===== config.mk =====
export PLATFORM = asap7
export DESIGN_NAME = rd_tid_alloc
export DESIGN_NICKNAME = d
export VERILOG_FILES = /design/src/rtl/rd_tid_alloc_pkg.sv /design/src/rtl/rd_tid_alloc_tid_table.sv /design/src/rtl/rd_tid_alloc.sv
export SDC_FILE = /design/constraint.sdc
export NUM_CORES = 1
export LEC_CHECK = 0
export ABC_AREA = 1
export BUFFER_PORTS_ARGS = -buffer_cell BUFx2_ASAP7_75t_R
export CAP_MARGIN = 20
export CORE_ASPECT_RATIO = 0.75
export CORE_MARGIN = 1
export CORE_UTILIZATION = 50
export CORNER = BC
export CTS_BUF_LIST = BUFx16f_ASAP7_75t_R
export CTS_CLUSTER_SIZE = 10
export DETAILED_ROUTE_END_ITERATION = 8
export GPL_TIMING_DRIVEN = 0
export PLACE_DENSITY_LB_ADDON = 0.12
export SLEW_MARGIN = 20
export SYNTH_ARGS = -nofsm -noshare
export SYNTH_HDL_FRONTEND = slang
export SYNTH_SLANG_ARGS = --single-unit

===== constraint.sdc =====
# times in ps, capacitances in fF
create_clock -name clk -period 430 [get_ports clk]
set_input_delay 43 -clock clk [delete_from_list [all_inputs] [get_ports clk]]
set_output_delay 43 -clock clk [all_outputs]
set_load 1 [all_outputs]

===== src/rtl/rd_tid_alloc_pkg.sv =====
// Shared definitions for the read-path tID allocator: default widths, the tID
// reset value common with the ROB, and the output-stage state encoding.
package rd_tid_alloc_pkg;

  localparam int TID_WIDTH      = 4;
  localparam int FIFO_SIZE      = 8;
  localparam int AXI_ID_WIDTH   = 4;
  localparam int AXI_ADDR_WIDTH = 32;

  // Must match the ROB's expected-tID reset so both sides start in step.
  localparam int TID_RESET_VAL  = 1;

  typedef enum logic {
    S_IDLE = 1'b0,
    S_VAL  = 1'b1
  } alloc_state_e;

endpackage


===== src/rtl/rd_tid_alloc_tid_table.sv =====
// ARID table indexed by tID: one synchronous write port, one asynchronous read port.
// Contents are deliberately not reset; an entry is only read after it was written.
module rd_tid_alloc_tid_table #(
  parameter int DEPTH = 16,
  parameter int WIDTH = 4,
  parameter int AW    = $clog2(DEPTH)
) (
  input  logic             clk,
  input  logic             wr_en_i,
  input  logic [AW-1:0]    wr_addr_i,
  input  logic [WIDTH-1:0] wr_data_i,
  input  logic [AW-1:0]    rd_addr_i,
  output logic [WIDTH-1:0] rd_data_o
);

  logic [WIDTH-1:0] mem_q [DEPTH];

  always_ff @(posedge clk) begin
    if (wr_en_i) begin
      mem_q[wr_addr_i] <= wr_data_i;
    end
  end

  // A same-cycle write to this index lands at the edge, so the read sees old data.
  assign rd_data_o = mem_q[rd_addr_i];

endmodule


===== src/rtl/rd_tid_alloc.sv =====
// Read-path front stage: tags each accepted AR with a sequential tID, records its
// ARID for in-order return at ROB retire, and caps allocated-but-unretired tIDs.
module rd_tid_alloc
  import rd_tid_alloc_pkg::*;
#(
  parameter int ID_WIDTH        = AXI_ID_WIDTH,
  parameter int ADDR_WIDTH      = AXI_ADDR_WIDTH,
  parameter int TID_WIDTH       = rd_tid_alloc_pkg::TID_WIDTH,
  parameter int MAX_OUTSTANDING = FIFO_SIZE
) (
  input  logic                  clk,
  input  logic                  rst_n,
  input  logic                  arvalid_i,
  output logic                  arready_o,
  input  logic [ID_WIDTH-1:0]   arid_i,
  input  logic [ADDR_WIDTH-1:0] araddr_i,
  output logic                  req_valid_o,
  input  logic                  req_ready_i,
  output logic [TID_WIDTH-1:0]  req_tid_o,
  output logic [ADDR_WIDTH-1:0] req_addr_o,
  input  logic                  retire_i,
  output logic [ID_WIDTH-1:0]   rid_o,
  output logic [TID_WIDTH:0]    outstanding_o,
  output logic                  err_o
);

  localparam logic [TID_WIDTH:0]   MAX_OUT = (TID_WIDTH+1)'(MAX_OUTSTANDING);
  localparam logic [TID_WIDTH-1:0] TID_RST = TID_WIDTH'(TID_RESET_VAL);
  localparam int                   DEPTH   = 1 << TID_WIDTH;

  alloc_state_e            state_q;
  logic [TID_WIDTH-1:0]    alloc_tid_q, alloc_tid_d;
  logic [TID_WIDTH-1:0]    ret_tid_q, ret_tid_d;
  logic [TID_WIDTH:0]      outstanding_q, outstanding_d;
  logic [TID_WIDTH-1:0]    req_tid_q;
  logic [ADDR_WIDTH-1:0]   req_addr_q;
  logic                    err_q, err_d;
  logic                    accept;
  logic                    retire_ok;

  // Ready is held low during reset even though the state is only cleared at the edge.
  assign arready_o = rst_n && (outstanding_q < MAX_OUT) &&
                     ((state_q == S_IDLE) || req_ready_i);
  assign accept    = arvalid_i && arready_o;
  assign retire_ok = retire_i && (outstanding_q != '0);

  always_comb begin
    alloc_tid_d   = alloc_tid_q;
    ret_tid_d     = ret_tid_q;
    outstanding_d = outstanding_q;
    err_d         = err_q;
    if (accept) begin
      alloc_tid_d = alloc_tid_q + 1'b1;
    end
    if (retire_ok) begin
      ret_tid_d = ret_tid_q + 1'b1;
    end
    case ({accept, retire_ok})
      2'b10:   outstanding_d = outstanding_q + 1'b1;
      2'b01:   outstanding_d = outstanding_q - 1'b1;
      default: outstanding_d = outstanding_q;
    endcase
    if (retire_i && (outstanding_q == '0)) begin
      err_d = 1'b1;
    end
  end

  always_ff @(posedge clk) begin
    if (!rst_n) begin
      state_q       <= S_IDLE;
      req_tid_q     <= '0;
      req_addr_q    <= '0;
      alloc_tid_q   <= TID_RST;
      ret_tid_q     <= TID_RST;
      outstanding_q <= '0;
      err_q         <= 1'b0;
    end else begin
      alloc_tid_q   <= alloc_tid_d;
      ret_tid_q     <= ret_tid_d;
      outstanding_q <= outstanding_d;
      err_q         <= err_d;
      case (state_q)
        S_IDLE: begin
          if (accept) begin
            state_q    <= S_VAL;
            req_tid_q  <= alloc_tid_q;
            req_addr_q <= araddr_i;
          end
        end
        S_VAL: begin
          // Accept in S_VAL implies req_ready_i, so the slot is refilled in place.
          if (accept) begin
            req_tid_q  <= alloc_tid_q;
            req_addr_q <= araddr_i;
          end else if (req_ready_i) begin
            state_q <= S_IDLE;
          end
        end
        default: state_q <= S_IDLE;
      endcase
    end
  end

  rd_tid_alloc_tid_table #(
    .DEPTH (DEPTH),
    .WIDTH (ID_WIDTH),
    .AW    (TID_WIDTH)
  ) u_tid_table (
    .clk       (clk),
    .wr_en_i   (accept),
    .wr_addr_i (alloc_tid_q),
    .wr_data_i (arid_i),
    .rd_addr_i (ret_tid_q),
    .rd_data_o (rid_o)
  );

  assign req_valid_o   = (state_q == S_VAL);
  assign req_tid_o     = req_tid_q;
  assign req_addr_o    = req_addr_q;
  assign outstanding_o = outstanding_q;
  assign err_o         = err_q;

endmodule


===== asap7_excerpts/config.mk =====
# Some lines of asap7/config.mk
# The design's config.mk overrides what is set with ?=.
export DONT_USE_CELLS          = *x1p*_ASAP7* *xp*_ASAP7*
export DONT_USE_CELLS          += SDF* ICG*
export PLACE_DENSITY ?= 0.60
export MIN_ROUTING_LAYER       ?= M2
export MIN_CLK_ROUTING_LAYER   ?= M4
export MAX_ROUTING_LAYER       ?= M7

===== asap7_excerpts/tech.lef =====
# Some lines of asap7/lef/asap7_tech_1x_201209.lef
LAYER M1
  TYPE ROUTING ;
  DIRECTION VERTICAL ;
  PITCH 0.036 ;
  WIDTH 0.018 ;
END M1
LAYER M2
  TYPE ROUTING ;
  DIRECTION HORIZONTAL ;
  WIDTH 0.018 ;
  PITCH 0.045 0.036 ;
END M2
LAYER M3
  TYPE ROUTING ;
  DIRECTION VERTICAL ;
  PITCH 0.036 ;
  WIDTH 0.018 ;
END M3
LAYER M4
  TYPE ROUTING ;
  DIRECTION HORIZONTAL ;
  PITCH 0.048 ;
  WIDTH 0.024 ;
END M4
LAYER M5
  TYPE ROUTING ;
  DIRECTION VERTICAL ;
  PITCH 0.048 ;
  WIDTH 0.024 ;
END M5
LAYER M6
  TYPE ROUTING ;
  DIRECTION HORIZONTAL ;
  PITCH 0.064 ;
  WIDTH 0.032 ;
END M6
LAYER M7
  TYPE ROUTING ;
  DIRECTION VERTICAL ;
  PITCH 0.064 ;
  WIDTH 0.032 ;
  TYPE ROUTING ;
  DIRECTION VERTICAL ;
END M7
# Some lines of asap7/lef/asap7sc7p5t_28_R_1x_220121a.lef
SITE asap7sc7p5t
  CLASS CORE ;
  SIZE 0.054 BY 0.270 ;
END asap7sc7p5t

===== asap7_excerpts/setRC.tcl =====
# Some lines of asap7/setRC.tcl
# kohm/um and fF/um, for estimates until the routed wires are extracted.
set_layer_rc -layer M2 -resistance 4.62311E-02 -capacitance 1.84542E-01
set_layer_rc -layer M3 -resistance 3.63251E-02 -capacitance 1.53955E-01
set_layer_rc -layer M4 -resistance 2.03083E-02 -capacitance 1.89434E-01
set_layer_rc -layer M5 -resistance 1.93005E-02 -capacitance 1.71593E-01
set_layer_rc -layer M6 -resistance 1.18619E-02 -capacitance 1.76146E-01
set_layer_rc -layer M7 -resistance 1.25311E-02 -capacitance 1.47030E-01
set_wire_rc -signal -resistance 3.23151E-02 -capacitance 1.73323E-01
set_wire_rc -clock -resistance 5.13971E-02 -capacitance 1.44549E-01

===== asap7_excerpts/cells.lib =====
/* Excerpt of the cell library that the flow read, with its values unchanged. Cells: for some kinds
   of gate, the type with the most total area after synthesis of run 1. It also covers part of the
   worst setup path after synthesis of run 1. Delay tables are given for some arcs of that path, cut
   to the rows and columns near its slews and loads. Of an arc's conditions, only those that set its
   delay on the path are kept. Units and nominal conditions, the same in each file, are given once.
   Other cells, attributes and tables are omitted. */
/* asap7/lib/NLDM/asap7sc7p5t_AO_RVT_FF_nldm_211120.lib.gz */
library (asap7sc7p5t_AO_RVT_FF_nldm_211120) {
  delay_model : table_lookup;
  capacitive_load_unit (1,ff);
  leakage_power_unit : "1pW";
  time_unit : "1ps";
  voltage_unit : "1V";
  nom_temperature : 0;
  nom_voltage : 0.77;
  operating_conditions (PVT_0P77V_0C) {
    process : 1;
    temperature : 0;
    voltage : 0.77;
  }
  lu_table_template (delay_template_7x7_x1) {
    variable_1 : input_net_transition;
    variable_2 : total_output_net_capacitance;
  }
  cell (AOI21x1_ASAP7_75t_R) {
    area : 0.11664;
    leakage_power () {
      value : 80.7926;
    }
    pin (Y) {
      direction : output;
      function : "(!A1 * !B) + (!A2 * !B)";
      timing () {
        related_pin : "A2";
        timing_sense : negative_unate;
        timing_type : combinational;
        cell_rise (delay_template_7x7_x1) {
          index_1 ("5, 10, 20");
          index_2 ("0.36, 0.72, 1.44");
          values ( \
            "6.61904, 7.57595, 9.43794", \
            "7.76555, 8.77546, 10.6628", \
            "9.39493, 10.5845, 12.7651" \
          );
        }
      }
    }
    pin (A1) {
      direction : input;
      capacitance : 1.23979;
    }
    pin (A2) {
      direction : input;
      capacitance : 1.08977;
    }
    pin (B) {
      direction : input;
      capacitance : 1.24162;
    }
  }
}
/* asap7/lib/NLDM/asap7sc7p5t_INVBUF_RVT_FF_nldm_220122.lib.gz */
library (asap7sc7p5t_INVBUF_RVT_FF_nldm_211120) {
  lu_table_template (delay_template_7x7_x1) {
    variable_1 : input_net_transition;
    variable_2 : total_output_net_capacitance;
  }
  cell (INVx1_ASAP7_75t_R) {
    area : 0.04374;
    pin (Y) {
      direction : output;
      function : "!A";
      timing () {
        related_pin : "A";
        timing_sense : negative_unate;
        timing_type : combinational;
        cell_fall (delay_template_7x7_x1) {
          index_1 ("5, 10, 20, 40");
          index_2 ("0.72, 1.44, 2.88");
          values ( \
            "4.69356, 6.37879, 9.72935", \
            "5.91043, 7.93671, 11.3697", \
            "7.4414, 10.1602, 14.3589", \
            "9.35102, 13.0167, 18.6943" \
          );
        }
      }
    }
    pin (A) {
      direction : input;
      capacitance : 0.683716;
    }
  }
}
/* asap7/lib/NLDM/asap7sc7p5t_OA_RVT_FF_nldm_211120.lib.gz */
library (asap7sc7p5t_OA_RVT_FF_nldm_211120) {
  lu_table_template (delay_template_7x7_x1) {
    variable_1 : input_net_transition;
    variable_2 : total_output_net_capacitance;
  }
  cell (OA21x2_ASAP7_75t_R) {
    area : 0.10206;
    leakage_power () {
      value : 118.393;
    }
    pin (Y) {
      direction : output;
      function : "(A1 * B) + (A2 * B)";
    }
    pin (A1) {
      direction : input;
      capacitance : 0.618357;
    }
    pin (A2) {
      direction : input;
      capacitance : 0.64849;
    }
    pin (B) {
      direction : input;
      capacitance : 0.636321;
    }
  }
  cell (OAI21x1_ASAP7_75t_R) {
    area : 0.11664;
    pin (Y) {
      direction : output;
      function : "(!A1 * !A2) + (!B)";
      timing () {
        related_pin : "B";
        timing_sense : negative_unate;
        timing_type : combinational;
        when : "(!A1 * A2)";
        cell_fall (delay_template_7x7_x1) {
          index_1 ("20, 40");
          index_2 ("2.88, 5.76");
          values ( \
            "15.2334, 21.1872", \
            "19.3571, 26.8192" \
          );
        }
      }
    }
    pin (A1) {
      direction : input;
      capacitance : 1.23921;
    }
    pin (A2) {
      direction : input;
      capacitance : 1.07892;
    }
    pin (B) {
      direction : input;
      capacitance : 1.37889;
    }
  }
}
/* asap7/lib/NLDM/asap7sc7p5t_SIMPLE_RVT_FF_nldm_211120.lib.gz */
library (asap7sc7p5t_SIMPLE_RVT_FF_nldm_250407) {
  lu_table_template (delay_template_7x7) {
    variable_1 : input_net_transition;
    variable_2 : total_output_net_capacitance;
  }
  cell (FAx1_ASAP7_75t_R) {
    area : 0.20412;
    pin (CON) {
      direction : output;
      function : "(!A * !B) + (!A * !CI) + (!B * !CI)";
      timing () {
        related_pin : "CI";
        timing_sense : negative_unate;
        timing_type : combinational;
        when : "(!A * B)";
        cell_rise (delay_template_7x7) {
          index_1 ("5, 10, 20, 40");
          index_2 ("0.72, 1.44");
          values ( \
            "13.4748, 17.357", \
            "14.9002, 18.8075", \
            "17.9819, 21.8717", \
            "23.0376, 27.7676" \
          );
        }
      }
    }
    pin (SN) {
      direction : output;
      function : "(A * B * !CI) + (A * !B * CI) + (!A * B * CI) + (!A * !B * !CI)";
    }
    pin (A) {
      direction : input;
      capacitance : 2.04328;
    }
    pin (B) {
      direction : input;
      capacitance : 2.24198;
    }
    pin (CI) {
      direction : input;
      capacitance : 1.65129;
    }
  }
  cell (NOR2x1_ASAP7_75t_R) {
    area : 0.08748;
    pin (Y) {
      direction : output;
      function : "(!A * !B)";
      timing () {
        related_pin : "B";
        timing_sense : negative_unate;
        timing_type : combinational;
        cell_fall (delay_template_7x7) {
          index_1 ("10, 20");
          index_2 ("0.72, 1.44");
          values ( \
            "7.09374, 9.07232", \
            "8.81029, 11.4265" \
          );
        }
      }
    }
    pin (A) {
      direction : input;
      capacitance : 1.08944;
    }
    pin (B) {
      direction : input;
      capacitance : 1.10419;
    }
  }
}
/* asap7/lib/NLDM/asap7sc7p5t_SEQ_RVT_FF_nldm_220123.lib */
library (asap7sc7p5t_SEQ_RVT_FF_nldm_220123) {
  lu_table_template (delay_template_7x7) {
    variable_1 : input_net_transition;
    variable_2 : total_output_net_capacitance;
  }
  cell (DFFHQNx1_ASAP7_75t_R) {
    area : 0.2916;
    leakage_power () {
      value : 150.698;
    }
    pin (QN) {
      direction : output;
      function : "IQN";
      timing () {
        related_pin : "CLK";
        timing_sense : non_unate;
        timing_type : rising_edge;
        cell_rise (delay_template_7x7) {
          index_1 ("5, 10");
          index_2 ("2.88, 5.76");
          values ( \
            "42.5329, 51.6495", \
            "44.0722, 53.2093" \
          );
        }
      }
    }
    pin (CLK) {
      direction : input;
      capacitance : 0.52201;
    }
    pin (D) {
      direction : input;
      capacitance : 0.62135;
    }
    ff (IQN,IQNN) {
      clocked_on : "CLK";
      next_state : "!D";
    }
  }
}

# Word level (Yosys, flattened, before mapping)
# Memory sizes are Yosys's and may differ from the RTL's. A register that Yosys moved wholly into a read port is not among the register bits.
# Cells that the tools add are included.
# op_classes
addsub	4
order_cmp	1
eq_ne	2
n_mux	10
bitwise	1
reduce_logical	9
# op_table
operator	count
$mux 32	1
$mux 4	3
$pmux 5 s2	1
$add 4x1->4 const B	2
$add 5x1->5 const B	1
$logic_and 1x1->1	5
$logic_not 5->1	1
$lt 5x4->1 const B	1
$reduce_bool 5->1	1
$sub 5x1->5 const B	1
$mux 1	4
$eq 2x1->1 const B	1
$eq 2x2->1 const B	1
$pmux 1 s2	1
$reduce_bool 2->1	1
$logic_or 1x1->1	1
$not 1->1	1
# totals
ff_bits	51
mem_bits_rw	64
input_bits	41
word_cells	35
memories	1
# memory_table
name	words	width	rd	rd_clocked_by_memory_dff	wr	line_no	text
u_tid_table.mem_q	16	4	1	1	1	rd_tid_alloc_tid_table.sv:16	logic [WIDTH-1:0] mem_q [DEPTH];

# Logic depth before layout (Yosys ltp)
# Gate-level depths: netlist of run 1.
# logic_depth
depth_word	6
ltp_mapped	12
depth_no_buf	11

# Hierarchy
# Synthesis of run 1 repeated with hierarchy kept, for this count alone.
# unflattened
hier_cells	633
hier_area_um2	81.196
# by_module_without_submodules
module	n_inst	cells_per_inst	area_per_inst_um2	seq_area_each_um2
rd_tid_alloc_tid_table	1	367	47.604	18.662
rd_tid_alloc	1	266	33.592	14.872

# Worst setup path before layout of run 1
# Ideal clock, no wire load.
# synth_timing
path_type	reg2reg
startpoint	register outstanding_q[3] (netlist: outstanding_o[3])
endpoint	register outstanding_q[3] (netlist: outstanding_o[3])
arrival_time_ps	250.9
t_required_ps	416.4
slack_ps	165.5
stages_incl_launch_ff	13
path_buffers	1
path_cell_list	DFFHQNx1 OAI21x1 NOR3x1 BUFx6f NOR2x2 FAx1 INVx1 FAx1 XOR2x2 INVx1 NOR2x1 NOR2x1 AOI21x1
# synth_between
elab_chain_len	6
# synth_lines
element	line_no	text
start, declared	rd_tid_alloc.sv:34	logic [TID_WIDTH:0] outstanding_q, outstanding_d;
start signal, assigned	rd_tid_alloc.sv:80	outstanding_q <= outstanding_d;
$lt 5x4->1	rd_tid_alloc.sv:42	assign arready_o = rst_n && (outstanding_q < MAX_OUT) &&
$logic_and 1x1->1 (2 in a row)	rd_tid_alloc.sv:42	
$logic_and 1x1->1	rd_tid_alloc.sv:44	assign accept = arvalid_i && arready_o;
$eq 2x1->1 / $eq 2x2->1 (equally long branches)	rd_tid_alloc.sv:58	case ({accept, retire_ok})
$pmux 5 s2 / $reduce_bool 2->1 (equally long branches)	n/a	
# Several ways; a longest one is shown, not always the timed one.
# A chain may end at the register's enable or synchronous reset.

# Final worst setup path of run 1
# Same ends and word-level chain as after synthesis.

# Use of the excerpt's cells after synthesis of run 1
# synth_cells_by_type
cell	count	total_area_um2
DFFHQNx1	119	34.700
OA21x2	83	8.471
AOI21x1	59	6.882
OAI21x1	57	6.648
INVx1	86	3.762
NOR2x1	43	3.762
FAx1	2	0.408
types not in the excerpt (19)	191	19.814
all cells	640	84.447

# Slew, load and delay along the worst setup path after synthesis of run 1
# Ideal clock, no wire load.
# synth_launch
path_type	reg2reg
launch_clk_at_ps	0.0
# synth_arcs
cell	pins	edges	input_slew_ps	output_load_fF	arc_delay_ps	out_arrival_ps
DFFHQNx1	CLK to QN	rise to rise	0.0	4.06	44.7	44.7
OAI21x1	B to Y	rise to fall	32.5	3.65	19.7	64.4
NOR3x1	A to Y	fall to rise	25.8	2.67	17.2	81.6
BUFx6f	A to Y	rise to rise	25.1	24.63	27.0	108.6
NOR2x2	A to Y	rise to fall	28.6	7.57	21.3	129.9
FAx1	CI to CON	fall to rise	33.2	0.68	21.1	151.0
INVx1	A to Y	rise to fall	30.4	2.23	14.3	165.3
FAx1	CI to CON	fall to rise	17.8	1.08	19.2	184.6
XOR2x2	B to Y	rise to rise	32.5	1.99	32.1	216.7
INVx1	A to Y	rise to fall	11.0	1.09	7.1	223.8
NOR2x1	A to Y	fall to rise	8.3	1.10	8.7	232.6
NOR2x1	B to Y	rise to fall	16.0	1.09	9.3	241.9
AOI21x1	A2 to Y	fall to rise	13.0	0.62	9.0	250.9
# synth_capture
arrival_time_ps	250.9
t_required_ps	416.4
slack_ps	165.5

==> flow_summary.ini, run 1 <==
[placement]
gp_congestion = 0.570
hpwlAfterDp_mm = 1.27
io_buffer_count = 88
placed_area_um2 = 93.3

[synthesis]
synth_fa_ha_area_share_pct = 0.483
synth-simple-area-share_pct = 20.6
synth_fp_nets = 683
synth_warnings = 1
synth_comb_area_leader = compound AO/OA/AOI/OAI gates
synth.distinct_cells = 26
synth_xor_area_share_pct = 0.380
postSynthAreaPerCell_um2 = 0.132
synth_area_um2 = 84.4
ys_seq_area_share_pct = 41.1
ys_ff_latch = 119
syn-instance-count = 640
synth_compound_area_share_pct = 29.4

[floorplanning]
initial_core_util_pct = 51.0
core_region_area_um2 = 166
die_x_um = 17.0
die_area_um2 = 225
fp-row-count = 41
io_pins = 89
die_y_um = 13.3

[timing]
clock.fmax_mhz = 3500
slew_headroom_pct = 74.4
setup_viol = 0
rsz0062_at_grt = false
finalHoldViolCount = 0
min_period_ps = 286
fin_crit_sh_pct = 66.4
skew_ps = 11.4
tightest_slew_ps = 81.9
final-max-slew-violation-count = 0
fin_setup_tns_ps = 0
hold_slack_ps = 5.28

[routing]
wl_m2_um = 699
remaining_drc_errors = 0
dr_total_vias = 5687
vias_per_cell = 6.75
wl_per_cell_um = 2.00
detail_route.wirelength_mm = 1.68
m4_wirelength_um = 187
drtPass1Iterations = 4
antenna_left = 0
drtIter0Drc = 67
m3_length_um = 756

[setup_path]
crit_fanout = 6
r2r_cells = 11
endpoint_kind = flop
r2r_end = outstanding_o[3]
worstReg2RegStart = outstanding_o[3]
criticalPathCategory = flop to flop
critPathArrivalTime_ps = 327
r2r_setup_slack_ps = 144
critPathLaunchType = flop
required_ps = 471

[clocking]
clock-root-buffer = BUFx16f
ctsHoldBuffers = 0
cts_resized = 0
cts_tree = done
h-tree-depth = 4
clock_latency_ps = 52
cts_sinks = 119
cts_buffers = 17
cts_buffer_depth = 2
clk_pin_slew_worst_paths_ps = 12
cts_setup_buffers = 0

[cells_and_area]
antennaDiodeCount = 0
design_area_um2 = 101
nFillCells = 894
area_growth_syn_to_layout_pct = 19.2
drive_gt1_share_pct = 36.6
fin_nets = 790

[global_route]
grt.overflow.total = 0
grt_max_degree = 17
track_usage_pct = 9.46
grt_pass1_vias = 5455
grt_pass1_wl_mm = 2.68

[power]
p_sw_share_pct = 31.9
clock_power_share_pct = 37.6
power_density_nw_per_um2 = 17200
p_sw_uw = 553
p_leak_nw = 66.7
p_seq_share_pct = 33.8
vdd_drop_max_mv = 8.55
p_comb_share_pct = 28.5
internal_power_mw = 1.18

[outcome]
status = finished clean

[min_path]
holdCritStartpoint = araddr_i[8]
min_to = req_addr_o[8]
min_delay_path_depth = 2
hp-class = primary input to flop

[flow_run]
cap_violations = 0
how the worst max path moves through the flow:
| stage | from | end | depth (start not counted) |
|---|---|---|---|
| 4_1_cts | outstanding_o[3] | outstanding_o[3] | 11 |
| 2_1_floorplan | outstanding_o[3] | outstanding_o[3] | 12 |
| 6_report | outstanding_o[3] | outstanding_o[3] | 11 |
| 3_3_place_gp | req_ready_i | outstanding_o[3] | 13 |
| 3_5_place_dp | outstanding_o[3] | outstanding_o[3] | 11 |
| 5_1_grt | outstanding_o[3] | outstanding_o[3] | 11 |
cell families (layout without fill, tap and decap cells):
group,count (synthesis),in the layout
adders and majority gates,2,2
buffers and inverters,123,243
xor gates and xnor gates,2,2
and+or+nand+nor,163,163
DFF,119,119
AOI/OAI and AO/OA,231,231
layout make-up:
cell class              instances  area (µm²)  area share, %
inverters                      89        3.95           3.93
plain buffers                  34        2.83           2.81
clock buffers                  19        6.09           6.05
repair buffers                 88        6.42           6.37
well taps                      82        2.39           2.38
flip-flops and latches        119        34.7           34.5
multi-input cells             398        43.0           42.7
clock inverters                13        1.31           1.30
flip-flops by register name, indices dropped and copies added (netlist names), named ones only:
register,count
outstanding_o,5
req_tid_o,4
u_tid_table.mem_q,64
req_valid_o,1
req_addr_o,32
err_o,1
ret_tid_q,4
alloc_tid_q,4
cells in the mapped netlist:
cell	instances	area share, %
NAND3x2	9	3.1
INVx2	2	0.14
BUFx2	24	2.1
BUFx3	6	0.62
OAI21x1	57	7.9
BUFx6f	3	0.52
DFFHQNx1	119	41
NAND3x1	5	0.95
INVx1	86	4.5
NAND2x2	8	1.4
NOR2x2	5	0.86
OA21x2	83	10
NOR2x1	43	4.5
AO21x1	32	3.3
FAx1	2	0.48
INVx3	1	0.086
OR2x2	1	0.10
AND3x1	6	0.62
AND2x2	13	1.3
NAND2x1	69	7.1
NOR3x1	3	0.57
OR3x1	1	0.10
BUFx4f	1	0.14
AOI21x1	59	8.1
XOR2x2	1	0.19
XNOR2x2	1	0.19
routing by layer:
layer  track usage [%]  share of wire (%)  up-vias
M6                   0                  0        0
M3                17.0                 45      276
M7                   0                  0        -
M4                5.13                 11       48
M2                22.2                 42     3098
M5                2.44                2.4        0
M1                   -                  -     2265
worst max-delay path, cell delays in order, from the launching register on:
cell and delay (ps):
DFFHQNx1 51, NAND2x1 19, OAI21x1 42, NOR2x2 30, FAx1 23, INVx1 16
FAx1 21, XOR2x2 33, INVx1 7, NOR2x1 9, NOR2x1 10, AOI21x1 10
stage by stage:
stage	utilization (%)	worst slack [ps]	total power [mW]	cells
global route	60.8	132	1.78	842
finish	60.8	144	1.73	842
CTS	60.8	148	1.74	842
global placement	56.3	152	1.09	810
floorplan	-	166	0.989	640
detailed placement	56.3	149	1.09	810
placed cells by master, fill, tap and decap left out, types with 8 or more instances in the layout:
| master | count |
|---|---|
| AND2x2 | 13 |
| AO21x1 | 32 |
| AOI21x1 | 59 |
| BUFx16f | 19 |
| BUFx2 | 112 |
| DFFHQNx1 | 119 |
| INVx1 | 86 |
| NAND2x1 | 69 |
| NAND2x2 | 8 |
| NAND3x2 | 9 |
| NOR2x1 | 43 |
| OA21x2 | 83 |
| OAI21x1 | 57 |
power by group through the flow:
stage	sequential, mW	combinational, mW	clock, mW
2_1_floorplan	0.594	0.395	0
3_3_place_gp	0.598	0.489	0
3_5_place_dp	0.598	0.494	0
4_1_cts	0.587	0.496	0.653
5_1_grt	0.589	0.518	0.671
6_report	0.586	0.494	0.652
No activity file was read; power rests on OpenSTA's default activity.
==> run 2, diff against run 1 <==
--- a/config.mk
+++ b/config.mk
@@ -5,7 +5,7 @@
 export SDC_FILE = /design/constraint.sdc
 export NUM_CORES = 1
 export LEC_CHECK = 0
-export ABC_AREA = 1
+export ABC_AREA = 0
 export BUFFER_PORTS_ARGS = -buffer_cell BUFx2_ASAP7_75t_R
 export CAP_MARGIN = 20
 export CORE_ASPECT_RATIO = 0.75
==> constraint.sdc (replaced) <==
# times in ps, capacitances in fF
create_clock -name clk -period 230 [get_ports clk]
set_input_delay 23 -clock clk [delete_from_list [all_inputs] [get_ports clk]]
set_output_delay 23 -clock clk [all_outputs]
set_load 1 [all_outputs]
==> run 2 against run 1 <==
  * The flow now finishes with violations (setup timing)
  * Global-route usage grew 0.41 points
  * Power grew 110%
  * Count of clock-buffer cells in the layout shrank 1
  * Via count grew 3.2%
  * Die area shrank 6.9%
  * Clock skew shrank 0.37 ps
  * Worst setup slack lost 160 ps
  * Synthesized cell count shrank 4.1%
  * Final area shrank 2.6%
  * Non-clock buffer count grew 65
  * Final cell count grew 2.1%
  * Sequential share of layout area grew 0.93 points
  * Critical endpoint is now rid_o[1]
  * Highest routed layer unchanged
==> flow_summary.ini, run 2 <==
[outcome]
status = finished, violations left
failed_checks = setup timing

[routing]
drtPass1Iterations = 4
detail_route.wirelength_mm = 1.64
wl_m2_um = 694
m4_wirelength_um = 161
dr_total_vias = 5871
vias_per_cell = 6.83
wl_per_cell_um = 1.90
drtIter0Drc = 115
antenna_left = 0
m3_length_um = 721
remaining_drc_errors = 0

[clocking]
cts_tree = done
cts_sinks = 119
h-tree-depth = 4
clock-root-buffer = BUFx16f
clk_pin_slew_worst_paths_ps = 9
cts_buffers = 17
cts_buffer_depth = 2
clock_latency_ps = 52

[synthesis]
dominantRegCellSynth = DFFHQNx1
ys_top_cells_by_count = DFFHQNx1 (119), AO21x1 (111), INVx1 (83)
synth.distinct_cells = 28
yosysMostFrequentCell = DFFHQNx1
synth_area_leaders = DFFHQNx1 (45%), AO21x1 (12%), OA211x2 (9.9%)
syn-instance-count = 614
async_flop_share_pct = 0
yosys.area.top_type = DFFHQNx1
synth_fp_nets = 657
postSynthAreaPerCell_um2 = 0.127
synth_area_um2 = 77.7
ys_ff_latch = 119
synth_top_area_share_pct = 44.7
ys_seq_area_share_pct = 44.7
synth_warnings = 1

[timing]
slew_headroom_pct = 86.4
rsz0062_at_grt = true
finalWorstSetupSlack_ps = -20.5
fin_setup_tns_ps = -84.9
setup_viol = 5
min_period_ps = 251
tightest_slew_ps = 43.5
finalHoldViolCount = 0
final-max-slew-violation-count = 0
fin_crit_sh_pct = 109
skew_ps = 11.0
clock.fmax_mhz = 3990

[flow_run]
cap_violations = 0

[placement]
hpwlAfterDp_mm = 1.16
dpl.cell_count = 779
gp_congestion = 0.566
place_ws_ps = -42.1
io_buffer_count = 87
placed_area_um2 = 86.6

[power]
finalPower_mw = 3.68
power_density_nw_per_um2 = 37500
p_leak_nw = 65.0
vdd_drop_max_mv = 11.5

[floorplanning]
die_y_um = 12.8
io_pins = 89
initial_core_util_pct = 51.4
die_x_um = 16.4
fp-row-count = 39
die_area_um2 = 210
core_region_area_um2 = 151

[setup_path]
required_ps = 207
endpoint_kind = primary output
path_cells = BUFx6f, BUFx4f, NAND2x1, OA211x2, OA21x2, AO21x1, AO21x1, BUFx3
cp_common_cell = AO21x1
critPathArrivalTime_ps = 228
r2r_setup_slack_ps = -8
path_buf_inv = 3
cpMaxStageDelayCell = DFFHQNx1
critical-path-top-delay-family = compound AO/OA/AOI/OAI gates
r2r_cells = 11
criticalPathCategory = flop to primary output
worstReg2RegStart = outstanding_o[3]
slowest_delay_ps = 38
crit_fanout = 10
critPathLaunchType = flop
r2r_end = outstanding_o[3]

[cells_and_area]
nFillCells = 778
drive_gt1_share_pct = 41.9
antennaDiodeCount = 0
largest_register_ffs = 64
top_register = u_tid_table.mem_q
finalNonFillerCells = 860
final_cell_mix = BUFx2 (150), DFFHQNx1 (118), AO21x1 (111), INVx1 (81), OA211x2 (66)
area_growth_syn_to_layout_pct = 26.2
mostFrequentLayoutCell = BUFx2
fin_nets = 814
design_area_um2 = 98.1

[global_route]
grt.overflow.total = 0
grt_pass1_vias = 5443
track_usage_pct = 9.86
grt_pass1_wl_mm = 2.62
grt_max_degree = 19

[min_path]
hp-class = primary input to flop
min_to = u_tid_table.mem_q[9][0]
holdCritStartpoint = arid_i[0]
min_delay_path_depth = 2
-- run 2: changes by cell type after synthesis, moves of 12 or more --
cell / before / now
OA211x2: 0 / 66
AOI21x1: 59 / 1
NAND2x1: 69 / 37
OAI21x1: 57 / 6
NOR2x1: 43 / 59
BUFx2: 24 / 36
AO21x1: 32 / 111
OA21x2: 83 / 6
AND3x1: 6 / 18
-- run 2: worst max-delay path by stage --
stage,from,endpoint,cells after the start
5_1_grt,flop,rid_o[3],8
4_1_cts,flop,rid_o[3],8
3_5_place_dp,outstanding_o[3],outstanding_o[3],12
6_report,flop,rid_o[1],8
2_1_floorplan,outstanding_o[3],outstanding_o[3],12
3_3_place_gp,outstanding_o[3],outstanding_o[3],12
-- run 2: per-layer routing --
metal	up-vias	GRT usage, %	share of wire (%)
M7	-	0	0
M2	3104	24.9	42
M4	80	3.12	9.8
M1	2348	-	-
M6	0	0	0
M5	0	3.46	3.5
M3	339	17.4	44
-- run 2: stage by stage --
step	utilization [%]	hold WS (ps)
4_1_cts	64.2	0.362
2_1_floorplan	-	26.6
6_report	64.8	1.74
3_5_place_dp	57.2	45.1
5_1_grt	64.8	0.696
3_3_place_gp	57.2	45.4
-- run 2: power breakdown --
group | internal, mW | switching, mW | total (mW)
combinational | 0.776 | 0.612 | 1.39
clock | 0.732 | 0.382 | 1.11
sequential | 1.08 | 0.0986 | 1.18
total | 2.59 | 1.09 | 3.68
-- run 2: timing repair --
| item | in CTS | in global routing |
|---|---|---|
| gates cloned | 1 | 1 |
| hold buffers | 36 | 2 |
| setup buffers | 10 | 3 |
| endpoints found under the setup margin | 8 | 6 |
| pin swaps | 7 | 11 |
| gates resized for setup | 21 | 12 |
| endpoints found under the hold margin | 42 | 3 |
-- run 2: final cells by class --
cell class | count | area, µm² | share of cell area [%]
Sequential cell | 119 | 34.7 | 35.4
Buffer | 47 | 4.46 | 4.55
Timing Repair Buffer | 140 | 10.6 | 10.8
Inverter | 83 | 3.69 | 3.76
Multi-Input combinational cell | 363 | 35.8 | 36.5
Clock buffer | 18 | 5.77 | 5.89
Tap cell | 78 | 2.27 | 2.32
Clock inverter | 12 | 0.773 | 0.788
-- run 2: cells by family (layout without fill, tap and decap cells) --
logic type / after synthesis / count (layout) / synth area share (%)
adder cells (fa/ha/maj): 2 / 2 / 0.525
flip-flops: 119 / 119 / 44.7
buffers and inverters: 132 / 300 / 9.70
XOR/XNOR: 7 / 7 / 1.46
AO/OA/AOI/OAI: 194 / 194 / 24.8
AND/OR/NAND/NOR: 160 / 160 / 18.9
==> run 3, diff against run 2 <==
--- a/config.mk
+++ b/config.mk
@@ -8,9 +8,11 @@
 export ABC_AREA = 0
 export BUFFER_PORTS_ARGS = -buffer_cell BUFx2_ASAP7_75t_R
 export CAP_MARGIN = 20
+export CELL_PAD_IN_SITES_DETAIL_PLACEMENT = 1
+export CELL_PAD_IN_SITES_GLOBAL_PLACEMENT = 2
 export CORE_ASPECT_RATIO = 0.75
-export CORE_MARGIN = 1
-export CORE_UTILIZATION = 50
+export CORE_MARGIN = 0.5
+export CORE_UTILIZATION = 34
 export CORNER = BC
 export CTS_BUF_LIST = BUFx16f_ASAP7_75t_R
 export CTS_CLUSTER_SIZE = 10
==> run 3 against run 2 <==
  * The flow still finishes with violations (setup timing)
  * Routed wire length rose by 11%
  * Clock power up 7%
  * Sequential share of layout area decreased by 0.48 points
  * Combinational power about the same
  * Final cell count is 2.4% higher
  * Sequential cell count did not move
  * Power is 2.9% higher
  * Final area is 1.4% higher
  * Count of clock-buffer cells in the layout rose by 2
  * Critical path depth stayed put
  * Die area rose by 24%
  * Via count increased by 1.4%
  * Largest cell class unchanged
==> flow_summary.ini, run 3 (synthesis gave the netlist of run 2 again) <==
[setup_path]
slowest_delay_ps = 38
path_buf_inv = 3
path_cells = BUFx6f, BUFx12f, NAND2x1, OA211x2, OR3x1, AND3x1, AO21x1, BUFx3
required_ps = 207
cpMaxStageDelayCell = DFFHQNx1
crit_fanout = 8
critical-path-top-delay-family = buffers and inverters
critPathArrivalTime_ps = 224
critPathLaunchType = flop
endpoint_kind = primary output
criticalPathCategory = flop to primary output

[power]
vdd_drop_max_mv = 10.5
p_leak_nw = 65.9
p_comb_share_pct = 37.4
clock_power_share_pct = 31.5
p_sw_mw = 1.11
finalPower_mw = 3.78
p_sw_share_pct = 29.3
p_seq_share_pct = 31.1
internal_power_mw = 2.68
power_density_nw_per_um2 = 38100

[routing]
vias_per_cell = 6.76
antenna_left = 0
drtPass1Iterations = 4
drtIter0Drc = 116
detail_route.wirelength_mm = 1.82
remaining_drc_errors = 0
dr_total_vias = 5955
wl_per_cell_um = 2.06

[timing]
finalWorstSetupSlack_ps = -16.6
skew_ps = 5.08
setup_viol = 5
final-max-slew-violation-count = 0
tightest_slew_ps = 41.2
clock.fmax_mhz = 4050
slew_headroom_pct = 87.1
min_period_ps = 247
fin_crit_sh_pct = 107
rsz0062_at_grt = true
hold_slack_ps = 3.24
finalHoldViolCount = 0

[cells_and_area]
final_cell_mix = BUFx2 (150), DFFHQNx1 (118), AO21x1 (111), INVx1 (83), OA211x2 (66)
largest_register_ffs = 64
mostFrequentLayoutCell = BUFx2
area_growth_syn_to_layout_pct = 27.9
fin_nets = 816
top_register = u_tid_table.mem_q
drive_gt1_share_pct = 42.0
antennaDiodeCount = 0

[global_route]
grt_pass1_wl_mm = 2.86
track_usage_pct = 8.90
grt_pass1_vias = 5737
grt_max_degree = 17
grt.overflow.total = 0

[floorplanning]
fp-row-count = 48
die_area_um2 = 260
io_pins = 89
core_region_area_um2 = 225
die_x_um = 18.5
die_y_um = 14.1
initial_core_util_pct = 34.5

[clocking]
cts_sinks = 119
cts_buffers = 17
cts_tree = done
clock-root-buffer = BUFx16f
clk_pin_slew_worst_paths_ps = 9
cts_buffer_depth = 2
h-tree-depth = 4
clock_latency_ps = 47

[placement]
gp_congestion = 0.547
hpwlAfterDp_mm = 1.29
io_buffer_count = 87

[outcome]
status = finished, violations left
failed_checks = setup timing

[min_path]
hp-class = primary input to flop

[flow_run]
cap_violations = 0
==> run 3: cell types whose count changed in the layout (fill, tap and decap cells not counted), sizes merged <==
cell and delta:
BUF +4, INV -1
==> run 3: metrics by stage <==
step	util, %	worst slack (ps)	instances	setup TNS [ps]	instance area [µm²]
4_1_cts	44.1	-17.4	880	-70.5	99.3
3_5_place_dp	38.7	-45.2	797	-91.6	87.1
3_3_place_gp	38.7	-43.9	797	-85.3	87.1
2_1_floorplan	-	-26.0	614	-40.7	78.0
6_report	44.1	-16.6	881	-64.5	99.4
5_1_grt	44.1	-25.1	881	-108	99.4
==> run 3: power groups by stage <==
stage,logic [mW],registers [mW],clock network [mW]
2_1_floorplan,1.03,1.19,0
3_3_place_gp,1.26,1.20,0
3_5_place_dp,1.27,1.20,0
4_1_cts,1.42,1.18,1.20
5_1_grt,1.48,1.19,1.24
6_report,1.41,1.18,1.19
==> run 3: cell type report <==
cell class	instances	area, µm²
Fill cell	1433	126
Multi-Input combinational cell	363	35.8
Sequential cell	119	34.7
Timing Repair Buffer	141	10.8
Clock buffer	20	6.42
Buffer	48	4.61
Inverter	83	3.70
Tap cell	96	2.80
Clock inverter	11	0.627
==> run 3: worst reg2reg max path, stage delays in order, from the launching register on <==
cell	delay, ps
DFFHQNx1	39
BUFx3	16
AND5x2	31
NOR2x1	13
AND2x4	17
FAx1	18
INVx1	13
FAx1	21
INVx1	9
OR3x1	23
AND4x1	13
AO21x1	15
==> run 3: repair_timing <==
action	4_1_cts	5_1_grt
endpoints found under the setup margin	8	9
cloned	2	0
setup buffers	14	0
hold buffers	37	1
endpoints found under the hold margin	43	1
resized for setup	37	1
pin swaps	16	0
==> run 3: routing by layer <==
layer	wire length (µm)	track usage, %	up-vias
M5	53	2.49	0
M2	869	22.5	3278
M7	0	0	-
M3	785	15.9	244
M4	108	2.81	80
M6	0	0	0
M1	-	-	2353
==> run 3: path summary, 6_finish.rpt <==
path / depth (start not counted) / start / end / slack (ps)
setup / recovery: 8 / flop / rid_o[3] / -17
hold / removal: 3 / rst_n / outstanding_o[3] / 3
setup reg to reg: 11 / outstanding_o[4] / outstanding_o[3] / -2
hold reg to reg: 2 / ret_tid_q[2] / flop / 46
